==> config.mk <==
export PLATFORM = ihp-sg13g2
export DESIGN_NAME = rgb_fade_controller
export DESIGN_NICKNAME = d
export VERILOG_FILES = /design/src/rtl/rgb_fade_controller.sv
export SDC_FILE = /design/constraint.sdc
export NUM_CORES = 1
export LEC_CHECK = 0
export ABC_AREA = 1
export BUFFER_PORTS_ARGS = -buffer_cell sg13g2_buf_2
export CORE_ASPECT_RATIO = 1.5
export CORE_MARGIN = 20
export CORE_UTILIZATION = 35
export DETAILED_ROUTE_END_ITERATION = 7
export GPL_TIMING_DRIVEN = 0
export PLACE_DENSITY = 0.52
export SYNTH_ARGS = -nofsm -noshare
export SYNTH_HDL_FRONTEND = slang
export SYNTH_SLANG_ARGS = --single-unit
==> constraint.sdc <==
create_clock -name clk -period 2.21 [get_ports clk]
set_input_delay 0.221 -clock clk [delete_from_list [all_inputs] [get_ports clk]]
set_output_delay 0.221 -clock clk [all_outputs]
set_load 0.02 [all_outputs]
==> src/rtl/rgb_fade_controller.sv <==
// rgb_fade_controller: multi-channel PWM LED driver with per-channel target
// registers and optional hardware fading. Duty updates are applied only at
// PWM period boundaries, so the outputs never glitch.
module rgb_fade_controller #(
    parameter int R        = 8,
    parameter int CH       = 3,
    parameter int SEL_W    = 2,
    parameter int TICK_DIV = 100000,
    parameter int STEP     = 1
) (
    input  logic             clk,
    input  logic             reset_n,
    input  logic             load,
    input  logic [SEL_W-1:0] ch_sel,
    input  logic [R:0]       target,
    input  logic             fade_en,
    output logic [CH-1:0]    pwm_out,
    output logic             busy,
    output logic             load_err,
    output logic             period_start
);

    localparam int W   = R + 1;
    localparam int TW  = (TICK_DIV > 2) ? $clog2(TICK_DIV) : 1;
    localparam int SW1 = SEL_W + 1;

    localparam logic [R:0]      CNT_MAX  = '1;
    localparam logic [R:0]      CNT_ONE  = W'(1);
    localparam logic [R:0]      STEP_V   = W'(STEP);
    localparam logic [TW-1:0]   TICK_MAX = TW'(TICK_DIV - 1);
    localparam logic [TW-1:0]   TICK_ONE = TW'(1);
    localparam logic [SEL_W:0]  CH_V     = SW1'(CH);

    logic [R:0]    pwm_cnt;
    logic [TW-1:0] tick_cnt;
    logic [R:0]    tgt     [CH];
    logic [R:0]    cur     [CH];
    logic [R:0]    act     [CH];
    logic [R:0]    tgt_nxt [CH];
    logic [R:0]    cur_nxt [CH];
    logic          tick;
    logic          load_ok;
    logic          busy_nxt;

    // Next target/current duty per channel: the fade step sees the old target,
    // while a jump-mode load overrides whatever the tick would have produced.
    always_comb begin
        tick     = (tick_cnt == TICK_MAX);
        load_ok  = load && ({1'b0, ch_sel} < CH_V);
        busy_nxt = 1'b0;
        for (int i = 0; i < CH; i++) begin
            tgt_nxt[i] = tgt[i];
            cur_nxt[i] = cur[i];
            if (tick) begin
                if (!fade_en) begin
                    cur_nxt[i] = tgt[i];
                end else if (cur[i] < tgt[i]) begin
                    cur_nxt[i] = ((tgt[i] - cur[i]) > STEP_V) ? (cur[i] + STEP_V) : tgt[i];
                end else if (cur[i] > tgt[i]) begin
                    cur_nxt[i] = ((cur[i] - tgt[i]) > STEP_V) ? (cur[i] - STEP_V) : tgt[i];
                end
            end
            if (load_ok && (ch_sel == SEL_W'(i))) begin
                tgt_nxt[i] = target;
                if (!fade_en) begin
                    cur_nxt[i] = target;
                end
            end
            busy_nxt = busy_nxt | (cur_nxt[i] != tgt_nxt[i]);
        end
    end

    // Shared free-running PWM counter and fade tick divider.
    always_ff @(posedge clk or negedge reset_n) begin
        if (!reset_n) begin
            pwm_cnt  <= '0;
            tick_cnt <= '0;
        end else begin
            pwm_cnt  <= pwm_cnt + CNT_ONE;
            tick_cnt <= tick ? '0 : (tick_cnt + TICK_ONE);
        end
    end

    // Channel state; act only follows cur on the last count of a period.
    always_ff @(posedge clk or negedge reset_n) begin
        if (!reset_n) begin
            for (int i = 0; i < CH; i++) begin
                tgt[i] <= '0;
                cur[i] <= '0;
                act[i] <= '0;
            end
        end else begin
            for (int i = 0; i < CH; i++) begin
                tgt[i] <= tgt_nxt[i];
                cur[i] <= cur_nxt[i];
                if (pwm_cnt == CNT_MAX) begin
                    act[i] <= cur[i];
                end
            end
        end
    end

    // Registered outputs: PWM compare, status flags and period marker.
    always_ff @(posedge clk or negedge reset_n) begin
        if (!reset_n) begin
            pwm_out      <= '0;
            busy         <= 1'b0;
            load_err     <= 1'b0;
            period_start <= 1'b0;
        end else begin
            for (int i = 0; i < CH; i++) begin
                pwm_out[i] <= (pwm_cnt < act[i]);
            end
            busy         <= busy_nxt;
            load_err     <= load && !load_ok;
            period_start <= (pwm_cnt == CNT_MAX);
        end
    end

endmodule

# == Yosys cells after proc, flatten, opt, wreduce, memory -nomap -nowiden ==
# Index checks and enable logic that the tools add are counted.
# classes
n_addsub,14
n_lt_le_gt_ge,16
eq_ne,7
mux,28
bitwise_logic,2
reduce_logical,7
# op_table
op,n
9-bit 2-to-1 mux,27
9-bit by 1-bit greater-than comparator with 1-bit output (second input constant),6
9-bit less-than comparator,6
9-bit subtractor,6
9-bit by 1-bit adder with 9-bit output (second input constant),4
9-bit greater-than comparator,3
9-bit inequality test,3
9-bit by 1-bit subtractor with 9-bit output (second input constant),3
17-bit by 1-bit adder with 17-bit output (second input constant),1
17-bit equality test (second input constant),1
17-bit 2-to-1 mux,1
9-bit equality test (second input constant),1
1-bit logical AND,5
2-bit by 1-bit equality test with 1-bit output (second input constant),1
2-bit equality test (second input constant),1
2-bit zero test,1
2-bit less-than comparator (second input constant),1
1-bit bitwise OR,2
1-bit zero test,1
# totals
ff_bits,113
in_bits,15
output_inout_bits,6
word_cells,89

# == Depth between registers and ports, before layout ==
# Gate-level depths: netlist of run 1.
# logic_depth
depth_word,12
mapped_depth,28
ltp_nobuf,28

# == Worst setup path before layout of run 1 ==
# No wires, ideal clock.
# synth_timing
path_kind,flip-flop to flip-flop
startpoint,reg cur[0] (netlist bit)
endpoint,reg busy
arrival_ns,1.810
t_required_ns,2.085
slack_ns,0.275
stages_incl_launch_ff,26
synth_period_minus_slack_ns,1.935
path_cell_list,dfrbpq_1 > buf_8 > nand2_1 > a21oi_2 > nand2_2 > nand2_1 > nand2_2 > nand2_1 > nand2_2 > nand2_2 > a21oi_2 > xnor2_1 > nand2_2 > buf_4 > nand2_2 > nor2b_1 > nor2_1 > nand2_1 > nand2_2 > nand2_2 > nand2_2 > xnor2_1 > nor2_1 > nand2_1 > nor2_1 > nand3_1
# synth_via
elab_chain_len,11
word_cells_on_any_way,18
cone_classes,add/sub (4); order compare (4); eq/ne (1); mux (8); bitwise (1)
# synth_lines
element,line,text
start: declaration,37,logic [R:0] cur [CH];
start signal: indexed assignment,95,cur[i] <= cur_nxt[i];
9-bit subtractor,60,cur_nxt[i] = ((cur[i] - tgt[i]) > STEP_V) ? (cur[i] - STEP_V) : tgt[i];
9-bit by 1-bit greater-than comparator with 1-bit output,60,
9-bit 2-to-1 mux,60,
9-bit 2-to-1 mux,59,end else if (cur[i] > tgt[i]) begin
9-bit 2-to-1 mux,57,end else if (cur[i] < tgt[i]) begin
9-bit 2-to-1 mux,55,if (!fade_en) begin
9-bit 2-to-1 mux (*),54,if (tick) begin
9-bit 2-to-1 mux,65,if (!fade_en) begin
9-bit 2-to-1 mux (*),63,if (load_ok && (ch_sel == SEL_W'(i))) begin
9-bit inequality test (*),69,busy_nxt = busy_nxt | (cur_nxt[i] != tgt_nxt[i]);
1-bit bitwise OR (*),69,
named net busy_nxt,43,logic busy_nxt;
end signal: assignment,114,busy <= busy_nxt;
end: declaration,18,"output logic busy,"
# Mark *: on every way through the listed nets, which the timed path passes. The rest lies on a longest branch.
# A chain may end at the register's enable or synchronous reset.

# == Worst setup path in the final report of run 1 ==
# layout_timing
startpoint,reg cur[12] (netlist bit)
endpoint,reg busy
# layout_via
elab_chain_len,12
word_cells_on_any_way,19
cone_classes,add/sub (4); order compare (4); eq/ne (1); mux (8); bitwise (2)
# layout_lines
element,line
9-bit subtractor,60
9-bit by 1-bit greater-than comparator with 1-bit output,60
9-bit 2-to-1 mux,60
9-bit 2-to-1 mux,59
9-bit 2-to-1 mux,57
9-bit 2-to-1 mux,55
9-bit 2-to-1 mux (*),54
9-bit 2-to-1 mux,65
9-bit 2-to-1 mux (*),63
9-bit inequality test (*),69
1-bit bitwise OR (*) (2 in a row),69
named net busy_nxt,43
# Marked as above.

==> implementation parameters, run 1 <==
Parameter                              Value

STA
  Final setup fails ... 1
  Setup TNS ... -0.337 ns
  Number of max-fanout violations in the final report ... 1
  Final max-slew violation count ... 0
  Min cycle time layout ... 2.55 ns
  Maximum clock frequency ... 0.393 GHz
  Actual transition at the worst max-transition pin ... 0.617 ns
  Portion of the clock cycle consumed by the worst path in the final layout ... 115%
  Setup WS post-layout ... -0.337 ns
  Final Skew ... 0.00526 ns
  Final hold slack ... 0.0626 ns
  Hold Fails Final Rpt ... 0
  Relative max-transition margin ... 75.4%
  Setup repair after global routing missed its margin ... true

Setup path
  CP Depth ... 29
  Category of the critical setup timing path ... reg2reg
  Length in cells of the worst reg-to-reg path ... 29
  Nature of the critical path endpoint ... flop
  CP Max Fanout ... 4
  Arrival time at the worst endpoint ... 2.73 ns
  Dominant delay contributor by cell family on the critical path ... simple AND/OR/NAND/NOR gates
  Dominant cell type by count on the critical path ... sg13g2_nand2_2
  Type of origin of the critical path ... flop
  Worst path buffer plus inverter count ... 8
  CP max stage delay ... 0.23 ns
  Slowest stage cell on the critical path ... sg13g2_nand3_1
  Required time at the worst-slack endpoint ... 2.39 ns

Logic synthesis
  Seq/Total Area, Yosys ... 32.6%
  Total nets after synthesis ... 1,448
  Post-synthesis cell type count ... 33
  Count of state elements after synthesis ... 113
  Total standard cell area after synthesis ... 0.0170 mm²
  Yosys Warn Count ... 1
  Mean instance size in the synthesized netlist ... 11.9 µm²
  Synthesized instance count ... 1,433

Die
  Die outline width ... 220 µm
  Number of tap cells inserted ... 0
  Effective utilization at floorplan ... 35.8%
  Die span in y ... 310 µm
  # rows ... 70
  Full die area ... 0.0682 mm²
  Area of the core ... 0.0475 mm²
  Number of placed I/O pins ... 21

GRT
  Antenna violations before repair ... 0
  Combined global-route utilization of all metal layers ... 8.47%
  Pin count of the biggest net entering global routing ... 17
  Number of global-route vias before repair ... 9,158
  Total grt overflow ... 0
  Wire length of the first global-routing pass ... 64.8 mm

Clocking
  Insertion delay to the later sink of the worst-skew pair ... 0.37 ns
  # H-tree levels ... 5
  Number of clock sinks ... 113
  Clock-pin slew on the worst setup and hold paths ... 0.03 ns
  TritonCTS clock tree ... done
  Number of buffers between clock root and the deepest sink ... 3
  Clock root buffer master ... sg13g2_buf_8
  Cts bufs inserted ... 49

Layout
  Fraction of final layout cells with drive strength greater than 1 ... 22.3%
  Number of diodes ... 0
  Fill cell instance count of the final layout ... 3,126
  Area Growth Syn to Fin ... 19.6%
  Post-layout net count ... 1,652
  Multi-input gate area in the final layout ... 0.00994 mm²
  Non-filler cells, final ... 1,650
  Storage element area ... 0.00556 mm²

Placed design
  PortBufs ... 19
  Place WS ... -0.736 ns
  Number of placed instances, taps included ... 1,506
  HPWL Detailed ... 34.6 mm
  Weighted congestion at the end of routability-driven global placement ... 0.481

Power and ir drop
  Power density normalized to cell area ... 423 mW/mm²
  Total leakage power ... 1790 nW
  Worst-case vdd ir drop ... 15.6 mV

Route
  Number of vias in the routed layout ... 9,875
  Post-DR wirelength/cell ... 26.4 µm
  Sum of Metal3 wire segment lengths after detailed routing ... 15.8 mm
  Detailed-router iteration count before antenna repair ... 5
  Wire length on Metal2 ... 24.3 mm
  Initial detailed-routing violation count ... 610
  Remaining number of nets flagged by the antenna check after routing ... 0
  Routed wire length ... 43.6 mm
  Number of vias per cell after detailed routing ... 5.98
  Post-route DRC violation count ... 0
  Metal4 Routed Length ... 3.41 mm

Min path
  Worst Hold Depth ... 3
  Hold/Removal Path Class ... in2reg

Status
  Outcome ... finished, violations left
  Violations in the final reports ... fanout limit, setup timing

Job
  Reported max-cap violation count ... 0
cell usage after synthesis, drive strengths merged:
library cell	count	area, µm²
a21o	3	38.1
xor2	9	131
xnor2	65	943
nand3b	8	102
a22oi	16	174
o21ai	64	581
nand2b	10	102
inv	190	1130
nor3	32	319
nor2b	17	161
nand2	409	3270
nand3	92	835
and2	6	54.4
nor2	199	1530
dfrbpq	113	5540
or2	3	27.2
a21oi	131	1230
buf	57	699
mux2	4	72.6
nor4	1	10.9
nand4	4	43.5
through the flow:
stage	area (µm²)	util (%)	power (mW)
after CTS	19800	41.7	8.49
after global routing	20300	42.8	9.06
after global placement	17200	36.2	5.21
after detailed placement	17600	37.0	5.26
after floorplan	17000	-	4.70
final	20300	42.8	8.61
final timing paths:
kind / slack (ns) / from / endpoint
worst max-delay path: -0.34 / cur[12]$_DFF_PN0_ / busy$_DFF_PN0_
worst min-delay path: 0.06 / ch_sel[1] / load_err$_DFF_PN0_
worst max register to register: -0.34 / cur[12]$_DFF_PN0_ / busy$_DFF_PN0_
worst min register to register: 0.27 / tick_cnt[0]$_DFF_PN0_ / tick_cnt[0]$_DFF_PN0_
max in group asynchronous: 1.09 / reset_n / cur[15]$_DFF_PN0_
min in group asynchronous: 0.46 / reset_n / period_start$_DFF_PN0_
sequential cells by signal, indices dropped and copies added, names as in the netlist:
| name | cells |
|---|---|
| load_err | 1 |
| period_start | 1 |
| act | 27 |
| pwm_cnt | 9 |
| tick_cnt | 17 |
| pwm_out | 3 |
| busy | 1 |
| cur | 27 |
| tgt | 27 |
logic make-up (layout without fill, tap and decap cells):
kind of cell | Yosys count | in the layout | synth area share, %
AND/OR/NAND/NOR | 781 | 781 | 38.0
buffers and inverters | 247 | 464 | 10.8
AO/OA/AOI/OAI | 214 | 214 | 11.9
flip-flops | 113 | 113 | 32.6
XOR/XNOR | 74 | 74 | 6.32
multiplexers | 4 | 4 | 0.427
timing repair:
| item | CTS | global route |
|---|---|---|
| hold buffers | 0 | 0 |
| resized for setup | 86 | 57 |
| pin swaps | 46 | 43 |
| setup endpoints to repair | 11 | 7 |
| setup buffers | 42 | 39 |
cell usage in the layout (no fill, tap or decap), types with 9 or more instances in the layout:
cell type,netlist,layout
sg13g2_nor2_2,25,43
sg13g2_xnor2_1,65,65
sg13g2_xor2_1,9,9
sg13g2_buf_8,11,53
sg13g2_dfrbpq_1,113,102
sg13g2_inv_4,10,16
sg13g2_buf_16,0,18
sg13g2_o21ai_1,64,64
sg13g2_a21oi_1,123,115
sg13g2_inv_2,18,19
sg13g2_nor3_1,28,25
sg13g2_buf_1,27,140
sg13g2_buf_4,13,13
sg13g2_inv_1,161,168
sg13g2_nand3_1,92,92
sg13g2_nand2_1,325,280
sg13g2_a22oi_1,16,16
sg13g2_a21oi_2,8,16
sg13g2_buf_2,6,35
sg13g2_nand2_2,84,129
sg13g2_dfrbpq_2,0,11
sg13g2_nor2_1,174,156
sg13g2_nor2b_1,15,13
routing by layer:
layer / GRT usage (%) / share of wire [%] / vias to the layer above
Metal5: 0 / 0.11 / -
Metal4: 0.464 / 7.8 / 2
Metal3: 11.2 / 36 / 397
Metal2: 23.5 / 56 / 4454
Metal1: - / - / 5022
cell type report:
type / count / area share (%)
Multi-Input combinational cell: 1073 / 48.8
Buffer: 57 / 3.73
Clock buffer: 49 / 7.39
Inverter: 190 / 5.81
Timing Repair Buffer: 153 / 6.52
Clock inverter: 15 / 0.401
Sequential cell: 113 / 27.3
power breakdown:
group	total, mW	switching, mW	internal (mW)
sequential	3.04	0.0954	2.94
clock	3.03	0.868	2.16
combinational	2.55	1.54	1.01
total	8.61	2.50	6.11
worst reg2reg max path, delay by kind of cell, from the launching register on:
family / cells / stage delay, ns
buffers and inverters: 8 / 0.57
DFF: 1 / 0.18
AOI/OAI and AO/OA: 2 / 0.20
and+or+nand+nor: 18 / 1.28
xor gates and xnor gates: 1 / 0.12
(Power assumes the default switching activity.)
==> run 2: changes to the inputs <==
Settings changed: CORE_MARGIN 20 to not set, HOLD_SLACK_MARGIN set to 0.05, PLACE_DENSITY 0.52 to 0.46.
==> run 2 against run 1 <==
Against the previous run:
- via count fell by 1.1%
- utilization fell by 0.49 points
- non-clock buffer count rose by 8
- critical path depth rose by 2
- highest routed layer is now Metal4
- final cell count rose by 0.48%
- first-iteration DRC count rose by 3.4%
- largest power group unchanged
- worst hold slack improved by 0.018 ns
- worst setup slack improved by 0.021 ns
- sequential power barely moved
- flip-flop and latch count did not move
- clock power barely moved
- the flow still finishes with violations (fanout limit, setup timing)
==> implementation parameters, run 2 (synthesis results as in run 1) <==
Parameter                              Value

Layout
  Area Growth Syn to Fin ... 20.0%
  Non-filler cells, final ... 1,658 (+0.48%)
  Number of diodes ... 0 (unchanged)
  Post-route standard cell area excluding fillers ... 0.0204 mm² (+0.26%)
  Post-layout net count ... 1,660 (+0.48%)
  Leading cell type in the layout, fill and taps excluded ... sg13g2_nand2_1
  Most used cells in the layout excluding fill and tap cells ... sg13g2_nand2_1 (284), sg13g2_inv_1 (165), sg13g2_nor2_1 (153), sg13g2_buf_1 (151), sg13g2_nand2_2 (125)
  Fill cell instance count of the final layout ... 3,167 (+1.3%)
  Largest registers in the final layout ... act x27, cur x27, tgt x27
  Fraction of final layout cells with drive strength greater than 1 ... 22.6% (+0.25 points)

Setup path
  CP Max Fanout ... 7 (+3)
  Dominant cell type by count on the critical path ... sg13g2_buf_1
  CP max stage delay ... 0.18 ns (-0.05 ns)
  Length in cells of the worst reg-to-reg path ... 31 (+6.9%)
  Type of origin of the critical path ... flop
  R2r setup slk ... -0.32 ns (+0.02 ns)
  Category of the critical setup timing path ... reg2reg
  Reg-to-Reg End ... cur[12]$_DFF_PN0_
  Arrival time at the worst endpoint ... 2.79 ns (+0.06 ns)
  R2r startpoint ... cur[9]$_DFF_PN0_
  Required time at the worst-slack endpoint ... 2.47 ns (+0.08 ns)
  Slowest stage cell on the critical path ... sg13g2_dfrbpq_1
  Nature of the critical path endpoint ... flop

Route
  Post-route DRC violation count ... 0 (unchanged)
  Post-DR wirelength/cell ... 27.6 µm (+4.3%)
  Initial detailed-routing violation count ... 631 (+3.4%)
  Remaining number of nets flagged by the antenna check after routing ... 0 (unchanged)
  Number of vias per cell after detailed routing ... 5.89 (-1.6%)
  Number of vias in the routed layout ... 9,765 (-1.1%)
  Detailed-router iteration count before antenna repair ... 4 (-1)
  Routed wire length ... 45.7 mm (+4.8%)

STA
  Number of max-fanout violations in the final report ... 1 (unchanged)
  Actual transition at the worst max-transition pin ... 0.699 ns (+0.0819 ns)
  Hold Fails Final Rpt ... 0 (unchanged)
  Setup repair after global routing missed its margin ... true
  Min cycle time layout ... 2.53 ns (-0.0212 ns)
  Relative max-transition margin ... 72.1% (-3.3 points)
  Setup TNS ... -0.592 ns (-0.255 ns)
  Final setup fails ... 2 (+1)
  Portion of the clock cycle consumed by the worst path in the final layout ... 114% (-0.96 points)
  Maximum clock frequency ... 0.396 GHz (+0.84%)
  Final Skew ... 0.0102 ns (+0.00495 ns)
  Final max-slew violation count ... 0 (unchanged)
  Setup WS post-layout ... -0.316 ns (+0.0212 ns)

Placed design
  Post-placement cell area ... 0.0176 mm² (unchanged)
  Weighted congestion at the end of routability-driven global placement ... 0.466 (-3.1%)
  HPWL Detailed ... 36.2 mm (+4.9%)
  PortBufs ... 19 (unchanged)
  Number of placed instances, taps included ... 1,506 (unchanged)

Min path
  Worst Hold Depth ... 3 (unchanged)
  Hold/Removal Path Class ... in2reg
  Hold Path End ... load_err$_DFF_PN0_
  Worst Min Path Start ... ch_sel[1]

Clocking
  Clock root buffer master ... sg13g2_buf_8
  TritonCTS clock tree ... done
  Cts bufs inserted ... 49 (unchanged)
  Number of buffers between clock root and the deepest sink ... 3 (unchanged)
  Insertion delay to the later sink of the worst-skew pair ... 0.38 ns (about the same)
  # H-tree levels ... 5 (unchanged)
  Clock-pin slew on the worst setup and hold paths ... 0.03 ns (about the same)
  Number of clock sinks ... 113 (unchanged)

Status
  Violations in the final reports ... fanout limit, setup timing
  Outcome ... finished, violations left

Job
  Reported max-cap violation count ... 0 (unchanged)

Die
  Die span in y ... 305 µm (-1.6%)
  Number of placed I/O pins ... 21 (unchanged)
  # rows ... 71 (+1.4%)
  Die outline width ... 215 µm (-2.3%)
  Full die area ... 0.0655 mm² (-3.8%)
  Number of tap cells inserted ... 0 (unchanged)
  Effective utilization at floorplan ... 35.3% (-0.50 points)
  Area of the core ... 0.0482 mm² (+1.4%)

GRT
  Combined global-route utilization of all metal layers ... 9.33% (+0.86 points)
  Number of global-route vias before repair ... 9,385 (+2.5%)
  Pin count of the biggest net entering global routing ... 17 (unchanged)
  Total grt overflow ... 0 (unchanged)
  Antenna violations before repair ... 1 (+1)
  Wire length of the first global-routing pass ... 68.0 mm (+4.9%)

Power and ir drop
  Power density normalized to cell area ... 424 mW/mm² (+0.24%)
  Worst-case vdd ir drop ... 20.5 mV (+31%)
  Total leakage power ... 1830 nW (+2.4%)
-- run 2: cell count changes in the layout (fill, tap and decap cells not counted), moves of 2 or more --
cell             previous run  this run
sg13g2_buf_1              140       151
sg13g2_dfrbpq_1           102        93
sg13g2_dfrbpq_2            11        20
sg13g2_a21oi_1            115       119
sg13g2_a21oi_2             16        12
sg13g2_nand2_1            280       284
sg13g2_nand2_2            129       125
sg13g2_inv_1              168       165
sg13g2_nor2_1             156       153
sg13g2_nor2_2              43        46
sg13g2_buf_4               13        11
sg13g2_inv_2               19        21
sg13g2_nor3_1              25        23
sg13g2_nor3_2               7         9
-- run 2: what timing repair did --
item,in CTS,in global routing
resized for setup,89,68
pin swaps,42,57
setup buffers,49,43
endpoints found under the setup margin,10,8
endpoints found under the hold margin,1,0
hold buffers,1,0
-- run 2: area by class of cell --
type                       count  area [µm²]  share of cell area [%]
inverter                     190        1190                    5.84
clock buffer                  49        1500                    7.37
multi-input combinational   1073        9930                    48.7
clock inverter                15        81.6                   0.400
timing repair buffer         164        1410                    6.90
buffer                        54         711                    3.49
sequential                   113        5570                    27.3
-- run 2: metrics by stage --
stage          hold WS [ns]  util, %  setup slack (ns)  total power [mW]
2_1_floorplan         0.248        -             0.275              4.70
3_3_place_gp          0.258     35.6            -0.693              5.26
3_5_place_dp          0.262     36.5            -0.863              5.29
4_1_cts              0.0650     41.3            -0.343              8.55
5_1_grt              0.0618     42.3            -0.518              9.10
6_report             0.0811     42.3            -0.316              8.66
-- run 2: routing by layer --
layer   vias to the layer above  GRT usage (%)  wire length [µm]
Metal1                     5037              -                 -
Metal2                     4484           25.2             26100
Metal3                      244           12.7             17000
Metal4                        0          0.562              2650
Metal5                        -              0                 0
-- run 2: power by group --
group	total (mW)	internal, mW	switching, mW
Sequential	3.06	2.95	0.111
Combinational	2.54	0.989	1.55
Clock	3.05	2.16	0.890
-- run 2: worst max-delay path by stage --
stage	start	endpoint	slack, ns	cells after the start
2_1_floorplan	cur[0]$_DFF_PN0_	busy$_DFF_PN0_	0.27	25
3_3_place_gp	cur[2]$_DFF_PN0_	busy$_DFF_PN0_	-0.69	23
3_5_place_dp	cur[2]$_DFF_PN0_	busy$_DFF_PN0_	-0.86	24
4_1_cts	cur[0]$_DFF_PN0_	busy$_DFF_PN0_	-0.34	25
5_1_grt	cur[9]$_DFF_PN0_	cur[12]$_DFF_PN0_	-0.52	31
6_report	cur[9]$_DFF_PN0_	cur[12]$_DFF_PN0_	-0.32	31
-- run 2: critical path, delay by kind of cell (launching register included) --
family                 cells  cell delay (ns)
buffers and inverters     15             1.00
AND/OR/NAND/NOR           14             0.96
AO/OA/AOI/OAI              2             0.25
flip-flops                 1             0.18
==> run 3: changes to the inputs <==
Settings changed: CORE_UTILIZATION 35 to 60, PLACE_DENSITY 0.46 to 0.74.
==> run 3 against run 2 <==
Against the previous run:
- the run still ends with fanout limit, setup timing unresolved
- flip-flop and latch count did not move
- final cell count fell by 1.0%
- via count rose by 2.3%
- clock power barely moved
- clock-buffer cell count did not move
- critical path depth fell by 6
- first-iteration DRC count rose by 26%
- worst setup slack improved by 0.11 ns
- die area fell by 37%
- combinational power fell by 2%
- global-route usage rose by 3.7 points
- design area fell by 0.77%
==> implementation parameters, run 3 (synthesis results as in run 1) <==
Parameter                              Value

Clocking
  Number of clock sinks ... 113 (unchanged)
  Insertion delay to the later sink of the worst-skew pair ... 0.37 ns (about the same)
  TritonCTS clock tree ... done
  # H-tree levels ... 5 (unchanged)
  Number of buffers between clock root and the deepest sink ... 3 (unchanged)
  Clock root buffer master ... sg13g2_buf_8
  Cts bufs inserted ... 49 (unchanged)
  Clock-pin slew on the worst setup and hold paths ... 0.03 ns (about the same)
  Number of hold buffers added after cts ... 0 (-1)

Status
  Violations in the final reports ... fanout limit, setup timing
  Outcome ... finished, violations left

Layout
  Leading cell type in the layout, fill and taps excluded ... sg13g2_nand2_1
  Number of diodes ... 0 (unchanged)
  Storage element area ... 0.00556 mm² (-0.20%)
  Area Growth Syn to Fin ... 19.0%
  Largest registers in the final layout ... act x27, cur x27, tgt x27
  Non-filler cells, final ... 1,641 (-1.0%)
  Multi-input gate area in the final layout ... 0.00990 mm² (-0.27%)
  Post-layout net count ... 1,643 (-1.0%)
  Fill cell instance count of the final layout ... 1,385 (-56%)
  Most used cells in the layout excluding fill and tap cells ... sg13g2_nand2_1 (287), sg13g2_inv_1 (163), sg13g2_nor2_1 (156), sg13g2_buf_1 (132), sg13g2_nand2_2 (122)
  Fraction of final layout cells with drive strength greater than 1 ... 22.2% (-0.31 points)

GRT
  Pin count of the biggest net entering global routing ... 17 (unchanged)
  Wire length of the first global-routing pass ... 61.5 mm (-9.5%)
  Combined global-route utilization of all metal layers ... 13.0% (+3.7 points)
  Total grt overflow ... 0 (unchanged)
  Number of global-route vias before repair ... 9,080 (-3.2%)
  Antenna violations before repair ... 0 (-1)

Die
  Full die area ... 0.0416 mm² (-37%)
  Effective utilization at floorplan ... 60.9% (+26 points)
  Die outline width ... 172 µm (-20%)
  # rows ... 54 (-24%)
  Number of placed I/O pins ... 21 (unchanged)
  Area of the core ... 0.0279 mm² (-42%)
  Die span in y ... 241 µm (-21%)
  Number of tap cells inserted ... 0 (unchanged)

Setup path
  Required time at the worst-slack endpoint ... 2.42 ns (-0.05 ns)
  Category of the critical setup timing path ... reg2reg
  Arrival time at the worst endpoint ... 2.62 ns (-0.17 ns)
  CP Max Fanout ... 8 (+1)
  Nature of the critical path endpoint ... flop
  Type of origin of the critical path ... flop

STA
  Relative max-transition margin ... 75.5% (+3.4 points)
  Setup repair after global routing missed its margin ... true
  Final setup fails ... 2 (unchanged)
  Number of max-fanout violations in the final report ... 1 (unchanged)
  Final Skew ... 0.0139 ns (+0.00365 ns)
  Actual transition at the worst max-transition pin ... 0.614 ns (-0.0852 ns)
  Maximum clock frequency ... 0.414 GHz (+4.5%)
  Final max-slew violation count ... 0 (unchanged)
  Setup TNS ... -0.364 ns (+0.228 ns)
  Setup WS post-layout ... -0.206 ns (+0.110 ns)
  Min cycle time layout ... 2.42 ns (-0.110 ns)
  Hold Fails Final Rpt ... 0 (unchanged)
  Portion of the clock cycle consumed by the worst path in the final layout ... 109% (-5.0 points)
  Final hold slack ... 0.0648 ns (-0.0163 ns)

Route
  Post-route DRC violation count ... 0 (unchanged)
  Post-DR wirelength/cell ... 24.6 µm (-11%)
  Detailed-router iteration count before antenna repair ... 5 (+1)
  Initial detailed-routing violation count ... 793 (+26%)
  Routed wire length ... 40.3 mm (-12%)
  Remaining number of nets flagged by the antenna check after routing ... 0 (unchanged)
  Number of vias per cell after detailed routing ... 6.09 (+3.4%)
  Number of vias in the routed layout ... 9,993 (+2.3%)

Placed design
  Number of placed instances, taps included ... 1,505 (-0.066%)
  PortBufs ... 19 (unchanged)
  HPWL Detailed ... 30.6 mm (-16%)
  Weighted congestion at the end of routability-driven global placement ... 0.497 (+6.6%)
  Place WS ... -0.704 ns (+0.159 ns)

Power and ir drop
  Total Power ... 8.59 mW (-0.76%)
  Power density normalized to cell area ... 424 mW/mm² (about the same)
  Total leakage power ... 615 nW (-66%)
  Worst-case vdd ir drop ... 5.38 mV (-74%)

Min path
  Hold/Removal Path Class ... in2reg

Job
  Reported max-cap violation count ... 0 (unchanged)
[run 3: cell count changes in the layout (fill, tap and decap cells not counted), sizes merged]
cell,before,now
dlygate4sd3,1,0
buf,266,250
[run 3: timing repair]
item,CTS,global route
pin swaps,40,39
resized for setup,92,51
gates cloned,0,0
setup endpoints to repair,5,3
setup buffers,49,26
[run 3: worst max-delay path: stages, from the launching register on]
cell and delay (ns):
sg13g2_dfrbpq_1 0.19, sg13g2_buf_8 0.09, sg13g2_nand2_2 0.09, sg13g2_a21oi_2 0.10, sg13g2_nand2_1 0.07, sg13g2_nand2_1 0.06, sg13g2_nand2_1 0.07, sg13g2_o21ai_1 0.16
sg13g2_buf_1 0.11, sg13g2_nand2_1 0.06, sg13g2_nand3_1 0.06, sg13g2_buf_4 0.09, sg13g2_buf_4 0.09, sg13g2_buf_8 0.08, sg13g2_nor2_1 0.03, sg13g2_nor3_1 0.10
sg13g2_nor2_1 0.06, sg13g2_nand2_1 0.05, sg13g2_nand2_2 0.05, sg13g2_nand2_2 0.04, sg13g2_nand2_2 0.06, sg13g2_xor2_1 0.13, sg13g2_nand2_2 0.10, sg13g2_nor2_1 0.07
sg13g2_nor2b_1 0.10, sg13g2_nand3_1 0.15
[run 3: where the power goes]
group	internal, mW	switching, mW
combinational	0.978	1.51
clock	2.16	0.898
sequential	2.94	0.101
total	6.08	2.51
[run 3: cell type report]
| class | instances | share of cell area [%] |
|---|---|---|
| Multi-Input combinational cell | 1073 | 48.9 |
| Sequential cell | 113 | 27.5 |
| Inverter | 190 | 5.83 |
| Timing Repair Buffer | 145 | 6.19 |
| Clock buffer | 49 | 7.43 |
| Clock inverter | 15 | 0.403 |
| Buffer | 56 | 3.76 |
[run 3: final timing paths]
path / start / end / slack [ns] / cells after the start
max: cur[9]$_DFF_PN0_ / busy$_DFF_PN0_ / -0.21 / 25
max reg2reg: cur[9]$_DFF_PN0_ / busy$_DFF_PN0_ / -0.21 / 25
min reg2reg: tick_cnt[0]$_DFF_PN0_ / tick_cnt[0]$_DFF_PN0_ / 0.27 / 1
max in group asynchronous: reset_n / cur[15]$_DFF_PN0_ / 1.33 / 4
min: ch_sel[0] / load_err$_DFF_PN0_ / 0.06 / 3
min in group asynchronous: reset_n / tgt[3]$_DFF_PN0_ / 0.27 / 2
[run 3: per-layer routing]
metal   global-route usage, %  up-vias  wire (µm)  share of wire (%)
Metal3                   17.1      522      14900                 37
Metal1                      -     5004          -                  -
Metal2                   35.4     4462      21500                 53
Metal5                      0        -         22              0.055
Metal4                   1.30        5       3890                9.7
[run 3: stage by stage]
stage,util (%),area [µm²]
after floorplan,-,17000
after global placement,61.5,17200
after detailed placement,62.9,17600
after CTS,71.1,19900
after global routing,72.5,20200
final,72.5,20200
